===== config.mk =====
export PLATFORM = asap7
export DESIGN_NAME = counter_ctrl
export DESIGN_NICKNAME = d
export VERILOG_FILES = /design/src/rtl/counter_ctrl.sv
export SDC_FILE = /design/constraint.sdc
export NUM_CORES = 1
export LEC_CHECK = 0
export BUFFER_PORTS_ARGS = -buffer_cell BUFx2_ASAP7_75t_R
export CELL_PAD_IN_SITES_DETAIL_PLACEMENT = 0
export CELL_PAD_IN_SITES_GLOBAL_PLACEMENT = 1
export CORE_MARGIN = 3
export CORE_UTILIZATION = 25
export CORNER = WC
export CTS_BUF_LIST = BUFx4_ASAP7_75t_R
export CTS_CLUSTER_SIZE = 16
export DETAILED_ROUTE_END_ITERATION = 7
export PLACE_DENSITY_LB_ADDON = 0.1
export SKIP_CTS_REPAIR_TIMING = 1
export SYNTH_ARGS = -nofsm -noshare
export SYNTH_HDL_FRONTEND = slang
export SYNTH_SLANG_ARGS = --single-unit
export TNS_END_PERCENT = 20

===== constraint.sdc =====
# times in ps, capacitances in fF
create_clock -name clk -period 612 [get_ports clk]
set_input_delay 61.2 -clock clk [delete_from_list [all_inputs] [get_ports clk]]
set_output_delay 61.2 -clock clk [all_outputs]
set_load 3 [all_outputs]

===== src/rtl/counter_ctrl.sv =====
// Run/pause/abort controlled up-counter with one-shot or auto-reload wrap,
// a registered terminal-count pulse and a saturating wrap counter.
module counter_ctrl #(
    parameter int WIDTH  = 4,
    parameter int RWIDTH = 8
) (
    input  logic              clk,
    input  logic              reset,
    input  logic              start,
    input  logic              pause,
    input  logic              abort,
    input  logic [WIDTH-1:0]  limit,
    input  logic              auto_reload,
    output logic [WIDTH-1:0]  counter,
    output logic              busy,
    output logic              done,
    output logic [RWIDTH-1:0] reload_cnt,
    output logic [1:0]        state_dbg
);

    typedef enum logic [1:0] {
        IDLE   = 2'd0,
        RUN    = 2'd1,
        PAUSED = 2'd2,
        DONE   = 2'd3
    } state_t;

    localparam logic [WIDTH-1:0]  CNT_ONE = {{(WIDTH-1){1'b0}}, 1'b1};
    localparam logic [RWIDTH-1:0] RLD_ONE = {{(RWIDTH-1){1'b0}}, 1'b1};
    localparam logic [RWIDTH-1:0] RLD_MAX = {RWIDTH{1'b1}};

    state_t            state, state_nxt;
    logic [WIDTH-1:0]  counter_nxt;
    logic [WIDTH-1:0]  limit_q, limit_nxt;
    logic              mode_q, mode_nxt;
    logic              done_nxt;
    logic [RWIDTH-1:0] reload_nxt;
    logic              at_limit;

    assign at_limit  = (counter == limit_q);
    assign busy      = (state == RUN) || (state == PAUSED);
    assign state_dbg = state;

    // Priority per edge: abort, then pause, then count/terminal handling.
    always_comb begin
        state_nxt   = state;
        counter_nxt = counter;
        reload_nxt  = reload_cnt;
        limit_nxt   = limit_q;
        mode_nxt    = mode_q;
        done_nxt    = 1'b0;
        if (abort) begin
            state_nxt   = IDLE;
            counter_nxt = '0;
            reload_nxt  = '0;
        end else begin
            case (state)
                IDLE: begin
                    if (start) begin
                        state_nxt   = RUN;
                        counter_nxt = '0;
                        reload_nxt  = '0;
                        limit_nxt   = limit;
                        mode_nxt    = auto_reload;
                    end
                end
                RUN: begin
                    if (pause) begin
                        state_nxt = PAUSED;
                    end else if (at_limit) begin
                        done_nxt = 1'b1;
                        if (mode_q) begin
                            counter_nxt = '0;
                            if (reload_cnt != RLD_MAX) reload_nxt = reload_cnt + RLD_ONE;
                        end else begin
                            state_nxt = DONE;
                        end
                    end else begin
                        counter_nxt = counter + CNT_ONE;
                    end
                end
                PAUSED: begin
                    // Resuming costs the edge; the count restarts on the next one.
                    if (!pause) state_nxt = RUN;
                end
                DONE: begin
                    state_nxt = IDLE;
                end
                default: begin
                    state_nxt = IDLE;
                end
            endcase
        end
    end

    always_ff @(posedge clk or posedge reset) begin
        if (reset) begin
            state      <= IDLE;
            counter    <= '0;
            reload_cnt <= '0;
            done       <= 1'b0;
            limit_q    <= '0;
            mode_q     <= 1'b0;
        end else begin
            state      <= state_nxt;
            counter    <= counter_nxt;
            reload_cnt <= reload_nxt;
            done       <= done_nxt;
            limit_q    <= limit_nxt;
            mode_q     <= mode_nxt;
        end
    end

endmodule


===== asap7_excerpts/config.mk =====
# Some lines of asap7/config.mk
# The design's config.mk overrides what is set with ?=.
export DONT_USE_CELLS          = *x1p*_ASAP7* *xp*_ASAP7*
export DONT_USE_CELLS          += SDF* ICG*
export MIN_ROUTING_LAYER       ?= M2
export MIN_CLK_ROUTING_LAYER   ?= M4
export MAX_ROUTING_LAYER       ?= M7

===== asap7_excerpts/tech.lef =====
# Some lines of asap7/lef/asap7_tech_1x_201209.lef
LAYER M2
  TYPE ROUTING ;
  DIRECTION HORIZONTAL ;
  WIDTH 0.018 ;
  PITCH 0.045 0.036 ;
END M2
LAYER M3
  TYPE ROUTING ;
  DIRECTION VERTICAL ;
  PITCH 0.036 ;
  WIDTH 0.018 ;
END M3
LAYER M4
  TYPE ROUTING ;
  DIRECTION HORIZONTAL ;
  PITCH 0.048 ;
  WIDTH 0.024 ;
END M4
LAYER M5
  TYPE ROUTING ;
  DIRECTION VERTICAL ;
  PITCH 0.048 ;
  WIDTH 0.024 ;
END M5
LAYER M6
  TYPE ROUTING ;
  DIRECTION HORIZONTAL ;
  PITCH 0.064 ;
  WIDTH 0.032 ;
END M6
LAYER M7
  TYPE ROUTING ;
  DIRECTION VERTICAL ;
  PITCH 0.064 ;
  WIDTH 0.032 ;
  TYPE ROUTING ;
  DIRECTION VERTICAL ;
END M7
# Some lines of asap7/lef/asap7sc7p5t_28_R_1x_220121a.lef
SITE asap7sc7p5t
  CLASS CORE ;
  SIZE 0.054 BY 0.270 ;
END asap7sc7p5t

===== asap7_excerpts/setRC.tcl =====
# Some lines of asap7/setRC.tcl
# Resistance in kohm and capacitance in fF, per um of wire. Final timing uses extracted values instead.
set_layer_rc -layer M2 -resistance 4.62311E-02 -capacitance 1.84542E-01
set_layer_rc -layer M3 -resistance 3.63251E-02 -capacitance 1.53955E-01
set_layer_rc -layer M4 -resistance 2.03083E-02 -capacitance 1.89434E-01
set_layer_rc -layer M5 -resistance 1.93005E-02 -capacitance 1.71593E-01
set_layer_rc -layer M6 -resistance 1.18619E-02 -capacitance 1.76146E-01
set_layer_rc -layer M7 -resistance 1.25311E-02 -capacitance 1.47030E-01
set_wire_rc -signal -resistance 3.23151E-02 -capacitance 1.73323E-01
set_wire_rc -clock -resistance 5.13971E-02 -capacitance 1.44549E-01

===== asap7_excerpts/cells.lib =====
/* Parts of the Liberty data used for synthesis and timing (excerpt, values as in the source).
   Cells: for some kinds of gate, the type with the most instances after synthesis of run 1. It also
   covers part of the worst setup path after layout of run 1. Delay tables are given for some arcs
   of that path, cut to the rows and columns near its slews and loads. Where several tables fit an
   arc's edges, the slowest sets its delay; tables that set no delay on this path are left out.
   Further tables are examples, with their first few index points only. Units and nominal
   conditions, the same in each file, are given once. Other cells, attributes and tables are
   omitted. */
/* asap7/lib/NLDM/asap7sc7p5t_INVBUF_RVT_SS_nldm_220122.lib.gz */
library (asap7sc7p5t_INVBUF_RVT_SS_nldm_211120) {
  delay_model : table_lookup;
  capacitive_load_unit (1,ff);
  leakage_power_unit : "1pW";
  time_unit : "1ps";
  voltage_unit : "1V";
  nom_temperature : 100;
  nom_voltage : 0.63;
  operating_conditions (PVT_0P63V_100C) {
    process : 1;
    temperature : 100;
    voltage : 0.63;
  }
  cell (INVx1_ASAP7_75t_R) {
    area : 0.04374;
    leakage_power () {
      value : 707.158;
    }
    pin (Y) {
      direction : output;
      function : "!A";
    }
    pin (A) {
      direction : input;
      capacitance : 0.578766;
    }
  }
}
/* asap7/lib/NLDM/asap7sc7p5t_OA_RVT_SS_nldm_211120.lib.gz */
library (asap7sc7p5t_OA_RVT_SS_nldm_211120) {
  lu_table_template (delay_template_7x7_x1) {
    variable_1 : input_net_transition;
    variable_2 : total_output_net_capacitance;
  }
  power_lut_template (power_template_7x7_x1) {
    variable_1 : input_transition_time;
    variable_2 : total_output_net_capacitance;
  }
  cell (OA21x2_ASAP7_75t_R) {
    area : 0.10206;
    leakage_power () {
      value : 2495.68;
    }
    pin (Y) {
      direction : output;
      function : "(A1 * B) + (A2 * B)";
      internal_power () {
        related_pin : "B";
        when : "(!A1 * A2)";
        rise_power (power_template_7x7_x1) {
          index_1 ("5, 10");
          index_2 ("1.44, 2.88, 5.76");
          values ( \
            "0.137654, 0.143701, 0.149335", \
            "0.135728, 0.141562, 0.147293" \
          );
        }
      }
    }
    pin (A1) {
      direction : input;
      capacitance : 0.513005;
    }
    pin (A2) {
      direction : input;
      capacitance : 0.542924;
    }
    pin (B) {
      direction : input;
      capacitance : 0.531608;
    }
  }
  cell (OA31x2_ASAP7_75t_R) {
    area : 0.2187;
    pin (Y) {
      direction : output;
      function : "(A1 * B1) + (A2 * B1) + (A3 * B1)";
      timing () {
        related_pin : "B1";
        timing_sense : positive_unate;
        timing_type : combinational;
        when : "(A1 * !A2 * !A3)";
        cell_rise (delay_template_7x7_x1) {
          index_1 ("20, 40");
          index_2 ("1.44, 2.88, 5.76");
          values ( \
            "44.1322, 50.5029, 61.2052", \
            "49.4145, 55.7572, 66.4753" \
          );
        }
      }
    }
    pin (A1) {
      direction : input;
      capacitance : 0.82115;
    }
    pin (A2) {
      direction : input;
      capacitance : 0.825409;
    }
    pin (A3) {
      direction : input;
      capacitance : 1.00409;
    }
    pin (B1) {
      direction : input;
      capacitance : 0.466158;
    }
  }
  cell (OAI21x1_ASAP7_75t_R) {
    area : 0.11664;
    pin (Y) {
      direction : output;
      function : "(!A1 * !A2) + (!B)";
      timing () {
        related_pin : "A2";
        timing_sense : negative_unate;
        timing_type : combinational;
        cell_rise (delay_template_7x7_x1) {
          index_1 ("40, 80, 160");
          index_2 ("0.72, 1.44");
          values ( \
            "23.016, 28.2691", \
            "28.5238, 35.1494", \
            "35.9965, 44.2445" \
          );
        }
      }
    }
    pin (A1) {
      direction : input;
      capacitance : 1.02824;
    }
    pin (A2) {
      direction : input;
      capacitance : 0.874367;
    }
    pin (B) {
      direction : input;
      capacitance : 1.16756;
    }
  }
}
/* asap7/lib/NLDM/asap7sc7p5t_SEQ_RVT_SS_nldm_220123.lib */
library (asap7sc7p5t_SEQ_RVT_SS_nldm_220123) {
  lu_table_template (delay_template_7x7) {
    variable_1 : input_net_transition;
    variable_2 : total_output_net_capacitance;
  }
  power_lut_template (passive_power_template_7x1) {
    variable_1 : input_transition_time;
  }
  cell (DFFASRHQNx1_ASAP7_75t_R) {
    area : 0.37908;
    leakage_power () {
      value : 4004.39;
    }
    pin (QN) {
      direction : output;
      function : "IQN";
      timing () {
        related_pin : "CLK";
        timing_sense : non_unate;
        timing_type : rising_edge;
        cell_fall (delay_template_7x7) {
          index_1 ("20, 40, 80");
          index_2 ("2.88, 5.76");
          values ( \
            "109.433, 129.978", \
            "116.347, 136.878", \
            "127.4, 147.952" \
          );
        }
      }
    }
    pin (CLK) {
      direction : input;
      capacitance : 0.433982;
      internal_power () {
        when : "(!D * !RESETN * !SETN * !QN)";
        rise_power (passive_power_template_7x1) {
          index_1 ("5, 10");
          values ( \
            "0.212268, 0.210696" \
          );
        }
      }
    }
    pin (D) {
      direction : input;
      capacitance : 0.527811;
    }
    pin (RESETN) {
      direction : input;
      capacitance : 0.704025;
    }
    pin (SETN) {
      direction : input;
      capacitance : 1.02641;
    }
    ff (IQN,IQNN) {
      clear : "!SETN";
      clocked_on : "CLK";
      next_state : "!D";
      preset : "!RESETN";
    }
  }
}
/* asap7/lib/NLDM/asap7sc7p5t_SIMPLE_RVT_SS_nldm_211120.lib.gz */
library (asap7sc7p5t_SIMPLE_RVT_SS_nldm_211120) {
  lu_table_template (delay_template_7x7_x1) {
    variable_1 : input_net_transition;
    variable_2 : total_output_net_capacitance;
  }
  cell (AND2x2_ASAP7_75t_R) {
    area : 0.08748;
    leakage_power () {
      value : 2258.46;
    }
    pin (Y) {
      direction : output;
      function : "(A * B)";
    }
    pin (A) {
      direction : input;
      capacitance : 0.447496;
    }
    pin (B) {
      direction : input;
      capacitance : 0.490388;
    }
  }
  cell (NAND2x1_ASAP7_75t_R) {
    area : 0.08748;
    leakage_power () {
      value : 1019.9;
    }
    pin (Y) {
      direction : output;
      function : "(!A) + (!B)";
    }
    pin (A) {
      direction : input;
      capacitance : 0.924899;
    }
    pin (B) {
      direction : input;
      capacitance : 0.924444;
    }
  }
  cell (OR4x1_ASAP7_75t_R) {
    area : 0.10206;
    pin (Y) {
      direction : output;
      function : "(A) + (B) + (C) + (D)";
      timing () {
        related_pin : "D";
        timing_sense : positive_unate;
        timing_type : combinational;
        cell_fall (delay_template_7x7_x1) {
          index_1 ("10, 20, 40");
          index_2 ("2.88, 5.76");
          values ( \
            "74.318, 91.0416", \
            "76.118, 92.8381", \
            "79.3043, 96.0238" \
          );
        }
      }
    }
    pin (A) {
      direction : input;
      capacitance : 0.553988;
    }
    pin (B) {
      direction : input;
      capacitance : 0.50988;
    }
    pin (C) {
      direction : input;
      capacitance : 0.505853;
    }
    pin (D) {
      direction : input;
      capacitance : 0.524946;
    }
  }
  cell (OR5x1_ASAP7_75t_R) {
    area : 0.11664;
    pin (Y) {
      direction : output;
      function : "(A) + (B) + (C) + (D) + (E)";
      timing () {
        related_pin : "D";
        timing_sense : positive_unate;
        timing_type : combinational;
        cell_fall (delay_template_7x7_x1) {
          index_1 ("40, 80");
          index_2 ("2.88, 5.76, 11.52");
          values ( \
            "94.1743, 112.245, 143.154", \
            "99.8168, 117.873, 148.839" \
          );
        }
      }
    }
    pin (A) {
      direction : input;
      capacitance : 0.483058;
    }
    pin (B) {
      direction : input;
      capacitance : 0.434739;
    }
    pin (C) {
      direction : input;
      capacitance : 0.433194;
    }
    pin (D) {
      direction : input;
      capacitance : 0.434474;
    }
    pin (E) {
      direction : input;
      capacitance : 0.47167;
    }
  }
  cell (XOR2x2_ASAP7_75t_R) {
    area : 0.16038;
    pin (Y) {
      direction : output;
      function : "(A * !B) + (!A * B)";
      timing () {
        related_pin : "A";
        timing_sense : positive_unate;
        timing_type : combinational;
        when : "!B";
        cell_fall (delay_template_7x7_x1) {
          index_1 ("40, 80");
          index_2 ("1.44, 2.88, 5.76");
          values ( \
            "50.4115, 55.9178, 64.9187", \
            "61.8452, 67.5368, 76.4102" \
          );
        }
      }
    }
    pin (A) {
      direction : input;
      capacitance : 0.847255;
    }
    pin (B) {
      direction : input;
      capacitance : 0.901156;
    }
  }
}

# The excerpt's cells in the synthesized netlist of run 1
[synth_cells_by_type]
columns = ["cell", "n", "total_area_um2"]
rows = [
  ["DFFASRHQNx1", 20, 7.582],
  ["INVx1", 17, 0.744],
  ["OA21x2", 9, 0.919],
  ["NAND2x1", 8, 0.700],
  ["AND2x2", 6, 0.525],
  ["XOR2x2", 5, 0.802],
  ["OA31x2", 4, 0.875],
  ["OAI21x1", 4, 0.467],
  ["OR5x1", 2, 0.233],
  ["OR4x1", 2, 0.204],
  ["types not in the excerpt (24)", 58, 6.299],
  ["total", 135, 19.348],
]

# Cell delays on the worst setup path of the routed design of run 1
# With extracted wires. A load is pins plus wire; the timer also models wire resistance, so a delay can differ from the table's value at that load.
[layout_path_start]
path_kind = "register to register"
launch_clk_at_ps = 74.7
[layout_arcs]
columns = ["cell", "pins", "edges", "wire_delay_in_ps", "input_transition_ps", "fanout", "output_load_fF", "arc_delay_ps", "t_out_ps"]
rows = [
  ["DFFASRHQNx1", "CLK -> QN", "rise -> fall", 0.0, 34.5, 5, 4.35, 124.8, 199.5],
  ["XOR2x2", "A -> Y", "fall -> fall", 0.2, 76.8, 2, 1.19, 59.9, 259.5],
  ["OR4x1", "D -> Y", "fall -> fall", 0.2, 18.7, 6, 3.75, 80.8, 340.5],
  ["OR5x1", "D -> Y", "fall -> fall", 0.4, 54.5, 5, 5.76, 113.5, 454.4],
  ["OAI21x1", "A2 -> Y", "fall -> rise", 1.5, 79.9, 1, 0.58, 27.2, 483.1],
  ["OA31x2", "B1 -> Y", "rise -> rise", 0.0, 32.9, 1, 0.72, 44.3, 527.5],
]
[layout_capture]
arrival_time_ps = 527.5
required_ps = 659.0
setup_slack_ps = 131.5

==> impl_metrics.ini, run 1 <==
[clocking]
clockBufferDepth = 2
h-tree-depth = 1
cts_num_sinks = 20
cts_buffers = 3
cts_tree = built
clkSlewWorstSetupHoldPaths_ps = 35
clock_latency_ps = 75
cts-root-buf = BUFx4

[run_status]
status = completed

[synthesis]
syn_area_um2 = 19.3
async_flop_share_pct = 100
netlist_instances = 135
ys_seq_area_share_pct = 39.2
synth_top_cell_by_area = DFFASRHQNx1
synth_area_leaders = DFFASRHQNx1 (39%), OA21x2 (4.7%), OA31x2 (4.5%), XOR2x2 (4.1%), INVx1 (3.8%)
yosysWarnings = 1
syn_avg_cell_area_um2 = 0.143
ys.flop_type = DFFASRHQNx1
synth_common_cells = DFFASRHQNx1 (20), INVx1 (17), OA21x2 (9)
synthDominantCellAreaShare_pct = 39.2
yosysMostFrequentCell = DFFASRHQNx1
yosysUniqueCellTypes = 34
synth_seq_cells = 20

[global_routing]
grt_pass1_wl_um = 690
overflow = 0
grt_usage_pct = 2.51
grt_pass1_vias = 1336
grt_start_max_net_pins = 21

[route]
drc = 0
ant_nets = 0
drtIter0Drc = 36
via_per_inst = 5.77
first_pass_iters = 4
routedWlPerCell_um = 1.86
num_vias = 1380
drt-total-wl_um = 444

[cells_and_area]
multi_input_area_um2 = 10.2
utilization_pct = 32.1
nFillCells = 372
antennaDiodeCount = 0
synthToLayoutAreaGrowth_pct = 21.6
final_nets = 189
drive_above_1_share_pct = 41.2
register_area_um2 = 7.58

[worst_hold_path]
min_path_type = in -> reg

[floorplan]
io_pins = 26
die_height_um = 14.8
rows = 31
core_um2 = 73.2
start_util_pct = 26.4
fp.dieArea_um2 = 219
die_w_um = 14.8

[sta]
rsz0062_at_grt = no
fmax_mhz = 2080
slew_violations = 0
tns_ps = 0
finalClockSkew_ps = 4.62
relSlewSlack_pct = 56.8
fin_crit_ps = 480
finalCritPeriodShare_pct = 78.5
setup_viol = 0
worstMarginPinSlew_ps = 138
hold_violations = 0

[run]
cap_violations = 0

[setup_path]
cp.required_ps = 659
cp-endpoint = reload_cnt[2]
crit_path_max_fanout = 6
r2r_end = reload_cnt[2]
start_kind = flop
cp-startpoint = counter[2]
worst_setup_path_end_kind = flop
crit-reg2reg-launch = counter[2]
r2r_slack_ps = 132
critical_path_class = reg -> reg
worst-r2r-cell-count = 5
arrival_ps = 528

[placed_design]
numPortBuffers = 25
gp_congestion = 0.515
hpwlAfterDp_um = 356

[power]
p_leak_nw = 236
irDropWorstVdd_mv = 0.726
power_density_mw_per_mm2 = 2910
## layout by cell type (no fill, tap or decap), types with 5 or more instances in the layout
cell         instances
NAND2x1              8
TIEHIx1             20
INVx1               17
DFFASRHQNx1         20
AO21x1               5
AND2x2               6
OA21x2               9
BUFx2               26
OR3x1                5
XOR2x2               5
AND3x1               6
## how the worst min path moves through the flow
stage / start / to / slack (ps) / cells past startpoint
after floorplan: abort / state_dbg[0] / 54 / 1
after global placement: abort / state_dbg[0] / 92 / 2
after detailed placement: abort / state_dbg[0] / 91 / 2
after CTS: abort / state_dbg[0] / 4 / 2
after global routing: abort / state_dbg[0] / 6 / 2
final: abort / state_dbg[0] / 6 / 2
## state kept, by name, indices dropped and copies added, names as in the netlist
signal	flops
counter	4
mode_q	1
reload_cnt	8
limit_q	4
done	1
state_dbg	2
## cells by family after synthesis
family	count (synthesis)	share of synthesized area, %
buf+inv	25	7.84
simple gates	46	23.6
flops	20	39.2
xor+xnor	9	7.46
other cells	1	0.226
compound gates	34	21.7
## critical path: stages, from the launching register on
cell and delay [ps]:
DFFASRHQNx1 125, XOR2x2 60, OR4x1 81, OR5x1 114, OAI21x1 27, OA31x2 44
## power by group
group          switching (mW)  total, mW  internal, mW  leakage [nW]
clock                 0.00911     0.0161       0.00696          4.95
combinational          0.0107     0.0229        0.0120           189
sequential            0.00468     0.0294        0.0247          41.5
total                  0.0245     0.0684        0.0436           236
## through the flow
stage | std cells | worst slack [ps] | area, um^2 | hold slack (ps) | total power [mW]
finish | 239 | 132 | 23.5 | 5.57 | 0.0684
global route | 239 | 119 | 23.5 | 5.52 | 0.0713
CTS | 239 | 131 | 23.5 | 3.60 | 0.0695
detailed placement | 236 | 136 | 23.2 | 91.5 | 0.0531
global placement | 236 | 138 | 23.2 | 91.7 | 0.0529
floorplan | 154 | 163 | 20.2 | 53.8 | 0.0484
## metal layers
layer,vias to the layer above,routed length [um],GRT usage (%)
M1,529,-,-
M2,772,177,5.31
M3,63,188,4.49
M4,16,48,1.33
M5,0,30,1.17
M6,0,0,0
M7,-,0,0
## cell type report
| cell class | instances | share of cell area [%] |
|---|---|---|
| clock buffers | 3 | 1.30 |
| repair buffers | 26 | 8.05 |
| inverters | 19 | 3.66 |
| flip-flops and latches | 20 | 32.2 |
| multi-input cells | 89 | 43.4 |
| tie cells | 20 | 3.72 |
| well taps | 62 | 7.68 |
Note: power is estimated with default switching activity, not from simulation.
==> run 2, diff against run 1 <==
--- a/config.mk
+++ b/config.mk
@@ -5,6 +5,7 @@
 export SDC_FILE = /design/constraint.sdc
 export NUM_CORES = 1
 export LEC_CHECK = 0
+export ABC_AREA = 1
 export BUFFER_PORTS_ARGS = -buffer_cell BUFx2_ASAP7_75t_R
 export CELL_PAD_IN_SITES_DETAIL_PLACEMENT = 0
 export CELL_PAD_IN_SITES_GLOBAL_PLACEMENT = 1
==> constraint.sdc (replaced) <==
# times in ps, capacitances in fF
create_clock -name clk -period 470 [get_ports clk]
set_input_delay 47 -clock clk [delete_from_list [all_inputs] [get_ports clk]]
set_output_delay 47 -clock clk [all_outputs]
set_load 3 [all_outputs]
==> run 2 against run 1 <==
Clock power grew 29%. Final cell count grew 14%. Critical path type unchanged. Largest power group is now combinational logic. Sequential power grew 70%. Flip-flop and latch count is the same.
==> impl_metrics.ini, run 2 <==
[synthesis]
netlist_instances = 155
ys.flop_type = DFFASRHQNx1
yosysMostFrequentCell = DFFASRHQNx1
async_flop_share_pct = 100
synth_area_leaders = DFFASRHQNx1 (36%), NOR2x1 (7.9%), NAND2x1 (7.0%), AOI21x1 (5.5%), OAI21x1 (5.0%)
synth_fa_ha_area_share_pct = 0
synth_top_cell_by_area = DFFASRHQNx1
synth_comb_area_leader = simple AND/OR/NAND/NOR gates
yosysWarnings = 1
synth_common_cells = DFFASRHQNx1 (20), INVx1 (19), NOR2x1 (19)
synthSimpleGateAreaFrac_pct = 34.6
syn_area_um2 = 21.1
yosysUniqueCellTypes = 26
synth-xor-area-share_pct = 6.08
syn_avg_cell_area_um2 = 0.136
synth_compound_area_share_pct = 16.3
synthDominantCellAreaShare_pct = 35.9
ys_seq_area_share_pct = 35.9
synth_seq_cells = 20

[sta]
hold_violations = 0
whs_ps = 21.5
slew_violations = 0
relSlewSlack_pct = 55.9
rsz0062_at_grt = no
finalCritPeriodShare_pct = 89.5
fmax_mhz = 2380
fin_crit_ps = 421
final.setup.worst_slack_ps = 49.4
setup_viol = 0
tns_ps = 0
finalClockSkew_ps = 4.71
worstMarginPinSlew_ps = 141

[power]
internal-power_mw = 0.0824
clock_power_share_pct = 14.1
irDropWorstVdd_mv = 1.63
sw_frac_of_total_pct = 44.0
p_leak_nw = 251
combinationalPowerShare_pct = 52.0
power_density_mw_per_mm2 = 5650
finalPower_mw = 0.147
power.switching_mw = 0.0648
pwr-share-seq_pct = 33.9

[floorplan]
die_height_um = 15.2
rows = 33
core_um2 = 81.3
start_util_pct = 25.9
fp.dieArea_um2 = 231
io_pins = 26
die_w_um = 15.2

[clocking]
cts_tree = built
cts_buffers = 3
cts_num_sinks = 20
clkSlewWorstSetupHoldPaths_ps = 34
cts-root-buf = BUFx4
h-tree-depth = 1
clock_latency_ps = 75
clockBufferDepth = 2

[placed_design]
gp_congestion = 0.531
numPortBuffers = 25
postPlaceCellArea_um2 = 25.4
pre_cts_ws_ps = 45.9
hpwlAfterDp_um = 369
dp.cells = 264

[global_routing]
grt_usage_pct = 2.41
grt_pass1_wl_um = 698
overflow = 0
grt_start_max_net_pins = 21
grt_pass1_vias = 1358

[setup_path]
cp.required_ps = 517
slowest_stage = DFFASRHQNx1
start_kind = flop
r2r_end = reload_cnt[4]
critical_path_class = reg -> reg
crit-reg2reg-launch = state_dbg[1]
crit_path_max_fanout = 13
arrival_ps = 468
cp-startpoint = state_dbg[1]
cpPeakStageDelay_ps = 135
worst_setup_path_end_kind = flop
path_buf_inv = 1
cp_common_cell = AOI21x1
crit_family = simple AND/OR/NAND/NOR gates
worst-r2r-cell-count = 6
r2r_slack_ps = 49
crit_chain = AND3x4, INVx1, AOI21x1, NOR2x2, NOR2x1, AOI21x1

[worst_hold_path]
min_path_type = in -> async

[cells_and_area]
antennaDiodeCount = 0
drive_above_1_share_pct = 35.4
top_regs = reload_cnt: 8 flops, counter: 4 flops, limit_q: 4 flops
synthToLayoutAreaGrowth_pct = 23.6
most-common-layout-cells = BUFx2 (31), DFFASRHQNx1 (20), TIEHIx1 (20), INVx1 (19), NOR2x1 (19)
instances_no_fill = 272
largest_register_ffs = 8
final_nets = 218
utilization_pct = 32.1
final_common_cell = BUFx2
largest_register = reload_cnt
finalInstanceArea_um2 = 26.1

[run_status]
status = completed

[route]
ant_nets = 0
first_pass_iters = 2
routedWlPerCell_um = 1.60
via_per_inst = 5.16
drc = 0
drt-total-wl_um = 434
num_vias = 1403
drtIter0Drc = 10

[run]
cap_violations = 0
[run 2: area by class of cell]
class                      instances  area, um^2
clock buffer                       3       0.306
tie                               20       0.875
tap                               66        1.92
fill                             411        55.2
inverter                          23        1.12
timing repair buffer              31        2.26
sequential                        20        7.58
multi-input combinational        109        12.0
[run 2: per-layer routing]
| metal | routed length (um) | GRT usage [%] | vias up |
|---|---|---|---|
| M5 | 28 | 1.08 | 0 |
| M1 | - | - | 568 |
| M2 | 183 | 5.31 | 761 |
| M3 | 191 | 4.33 | 57 |
| M4 | 32 | 1.08 | 17 |
| M7 | 0 | 0 | - |
| M6 | 0 | 0 | 0 |
[run 2: worst reg2reg max path: cells and delay by family (launching register included)]
family / cells / stage delay [ps]
buffers and inverters: 1 / 40
AND/OR/NAND/NOR: 3 / 169
AO/OA/AOI/OAI: 2 / 50
flip-flops: 1 / 135
[run 2: worst max path at each step]
| stage | slack [ps] | to | depth (start not counted) |
|---|---|---|---|
| 2_1_floorplan | 75 | reload_cnt[4] | 7 |
| 3_3_place_gp | 52 | reload_cnt[4] | 6 |
| 3_5_place_dp | 46 | reload_cnt[6] | 6 |
| 4_1_cts | 46 | reload_cnt[6] | 6 |
| 5_1_grt | 27 | reload_cnt[6] | 6 |
| 6_report | 49 | reload_cnt[4] | 6 |
[run 2: logic make-up (layout without fill, tap and decap cells)]
kind of cell,after synthesis,count (layout)
buffers and inverters,25,57
AO/OA/AOI/OAI,32,32
other,1,20
XOR/XNOR,8,8
AND/OR/NAND/NOR,69,69
flip-flops,20,20
[run 2: power by group through the flow]
stage	logic [mW]	registers (mW)	clock network, mW
floorplan	0.0656	0.0496	0
global placement	0.0770	0.0511	0
detailed placement	0.0773	0.0510	0
CTS	0.0775	0.0503	0.0212
global route	0.0818	0.0510	0.0229
finish	0.0767	0.0500	0.0207
==> run 3, diff against run 2 <==
--- a/config.mk
+++ b/config.mk
@@ -16,7 +16,9 @@
 export CTS_CLUSTER_SIZE = 16
 export DETAILED_ROUTE_END_ITERATION = 7
 export PLACE_DENSITY_LB_ADDON = 0.1
+export RECOVER_POWER = 100
 export SKIP_CTS_REPAIR_TIMING = 1
+export SLEW_MARGIN = 25
 export SYNTH_ARGS = -nofsm -noshare
 export SYNTH_HDL_FRONTEND = slang
 export SYNTH_SLANG_ARGS = --single-unit
==> run 3 against run 2 <==
Final cell count stayed put. Global-route usage stayed put. Register-to-register slack hardly changed. Die area stayed put. Critical path depth is 1 higher. Non-clock buffer count stayed put. Flip-flop and latch count stayed put. Fmax is 0.35% lower. Sequential share of layout area is 0.098 points higher. Largest power group unchanged.
==> impl_metrics.ini, run 3 (synthesis gave the netlist of run 2 again) <==
[clocking]
clock_latency_ps = 74
cts_tree = built
cts_buffers = 3
clkSlewWorstSetupHoldPaths_ps = 34
h-tree-depth = 1
clockBufferDepth = 2
cts-root-buf = BUFx4
cts_num_sinks = 20

[setup_path]
arrival_ps = 469
cpPeakStageDelay_ps = 124
crit_path_max_fanout = 13
cp.required_ps = 517
cp_common_cell = NOR2x1
crit_family = simple AND/OR/NAND/NOR gates
start_kind = flop
crit-reg2reg-launch = state_dbg[0]
r2r_slack_ps = 48
r2r_end = reload_cnt[4]
crit_chain = INVx5, AND3x4, AND2x2, NOR2x1, NAND2x2, NOR2x1, AOI21x1
slowest_stage = DFFASRHQNx1
critical_path_class = reg -> reg
path_buf_inv = 1
worst_setup_path_end_kind = flop
worst-r2r-cell-count = 7

[floorplan]
die_w_um = 15.2
start_util_pct = 25.9
io_pins = 26
core_um2 = 81.3
rows = 33
die_height_um = 15.2
fp.dieArea_um2 = 231

[sta]
rsz0062_at_grt = no
tns_ps = 0
hold_violations = 0
relSlewSlack_pct = 55.9
slew_violations = 0
finalClockSkew_ps = 4.66
fin_crit_ps = 422
worstMarginPinSlew_ps = 141
fmax_mhz = 2370
setup_viol = 0
finalCritPeriodShare_pct = 89.8

[route]
drt-total-wl_um = 435
ant_nets = 0
num_vias = 1406
first_pass_iters = 2
routedWlPerCell_um = 1.60
drc = 0
drtIter0Drc = 25
via_per_inst = 5.17

[placed_design]
numPortBuffers = 25
hpwlAfterDp_um = 369
dp.cells = 264
gp_congestion = 0.531

[cells_and_area]
instances_no_fill = 272
top_regs = reload_cnt: 8 flops, counter: 4 flops, limit_q: 4 flops
synthToLayoutAreaGrowth_pct = 23.2
drive_above_1_share_pct = 34.0
nFillCells = 412
largest_register_ffs = 8
register_area_um2 = 7.58
most-common-layout-cells = BUFx2 (31), INVx1 (21), NOR2x1 (20), DFFASRHQNx1 (20), TIEHIx1 (20)
final_nets = 218
multi_input_area_um2 = 12.0
antennaDiodeCount = 0
largest_register = reload_cnt
final_common_cell = BUFx2

[power]
clock_power_share_pct = 14.1
p_leak_nw = 249
combinationalPowerShare_pct = 51.9
power.switching_mw = 0.0646
internal-power_mw = 0.0821
irDropWorstVdd_mv = 1.61
power_density_mw_per_mm2 = 5650
pwr-share-seq_pct = 34.0
sw_frac_of_total_pct = 44.0

[global_routing]
overflow = 0
grt_usage_pct = 2.41
grt_pass1_wl_um = 698
grt_start_max_net_pins = 21
grt_pass1_vias = 1358

[run_status]
status = completed

[run]
cap_violations = 0

[worst_hold_path]
min_path_type = in -> async
## run 3: worst max-delay path by stage
stage	startpoint	end	slack, ps	depth (start not counted)
2_1_floorplan	state_dbg[1]	reload_cnt[4]	75	7
5_1_grt	state_dbg[1]	reload_cnt[6]	27	8
3_3_place_gp	state_dbg[1]	reload_cnt[4]	52	6
4_1_cts	state_dbg[1]	reload_cnt[6]	46	6
3_5_place_dp	state_dbg[1]	reload_cnt[6]	46	6
6_report	state_dbg[0]	reload_cnt[4]	48	7
## run 3: layer usage
| layer | wire length [um] | share of wire, % | up-vias | global-route usage (%) |
|---|---|---|---|---|
| M7 | 0 | 0 | - | 0 |
| M6 | 0 | 0 | 0 | 0 |
| M5 | 28 | 6.4 | 0 | 1.08 |
| M4 | 31 | 7.1 | 17 | 1.08 |
| M3 | 191 | 44 | 54 | 4.33 |
| M2 | 184 | 42 | 767 | 5.31 |
| M1 | - | - | 568 | - |
## run 3: worst reg2reg max path, stage delays in order, from the launching register on
cell and delay, ps:
DFFASRHQNx1 124, INVx5 27, AND3x4 65, AND2x2 48, NOR2x1 26, NAND2x2 43, NOR2x1 41, AOI21x1 22
## run 3: layout make-up
| class | count | area share (%) |
|---|---|---|
| Timing Repair Buffer | 31 | 8.69 |
| Multi-Input combinational cell | 109 | 46.0 |
| Tie cell | 20 | 3.37 |
| Inverter | 23 | 4.21 |
| Clock buffer | 3 | 1.18 |
| Tap cell | 66 | 7.40 |
| Sequential cell | 20 | 29.2 |
## run 3: power by group through the flow
stage	Sequential, mW	Combinational (mW)	Clock, mW
after floorplan	0.0496	0.0656	0
final	0.0499	0.0763	0.0207
after global routing	0.0510	0.0812	0.0229
after CTS	0.0503	0.0775	0.0212
after detailed placement	0.0510	0.0773	0
after global placement	0.0511	0.0770	0
## run 3: through the flow
stage / hold slack, ps / setup WS (ps) / area (um^2) / power, mW / util [%]
floorplan: 57.6 / 75.2 / 21.9 / 0.115 / -
global placement: 83.6 / 51.7 / 25.4 / 0.128 / 31.3
detailed placement: 84.2 / 45.9 / 25.4 / 0.128 / 31.3
CTS: -0.609 / 45.8 / 25.7 / 0.149 / 31.6
global route: 22.7 / 26.6 / 26.0 / 0.155 / 32.0
finish: 21.5 / 47.9 / 26.0 / 0.147 / 32.0
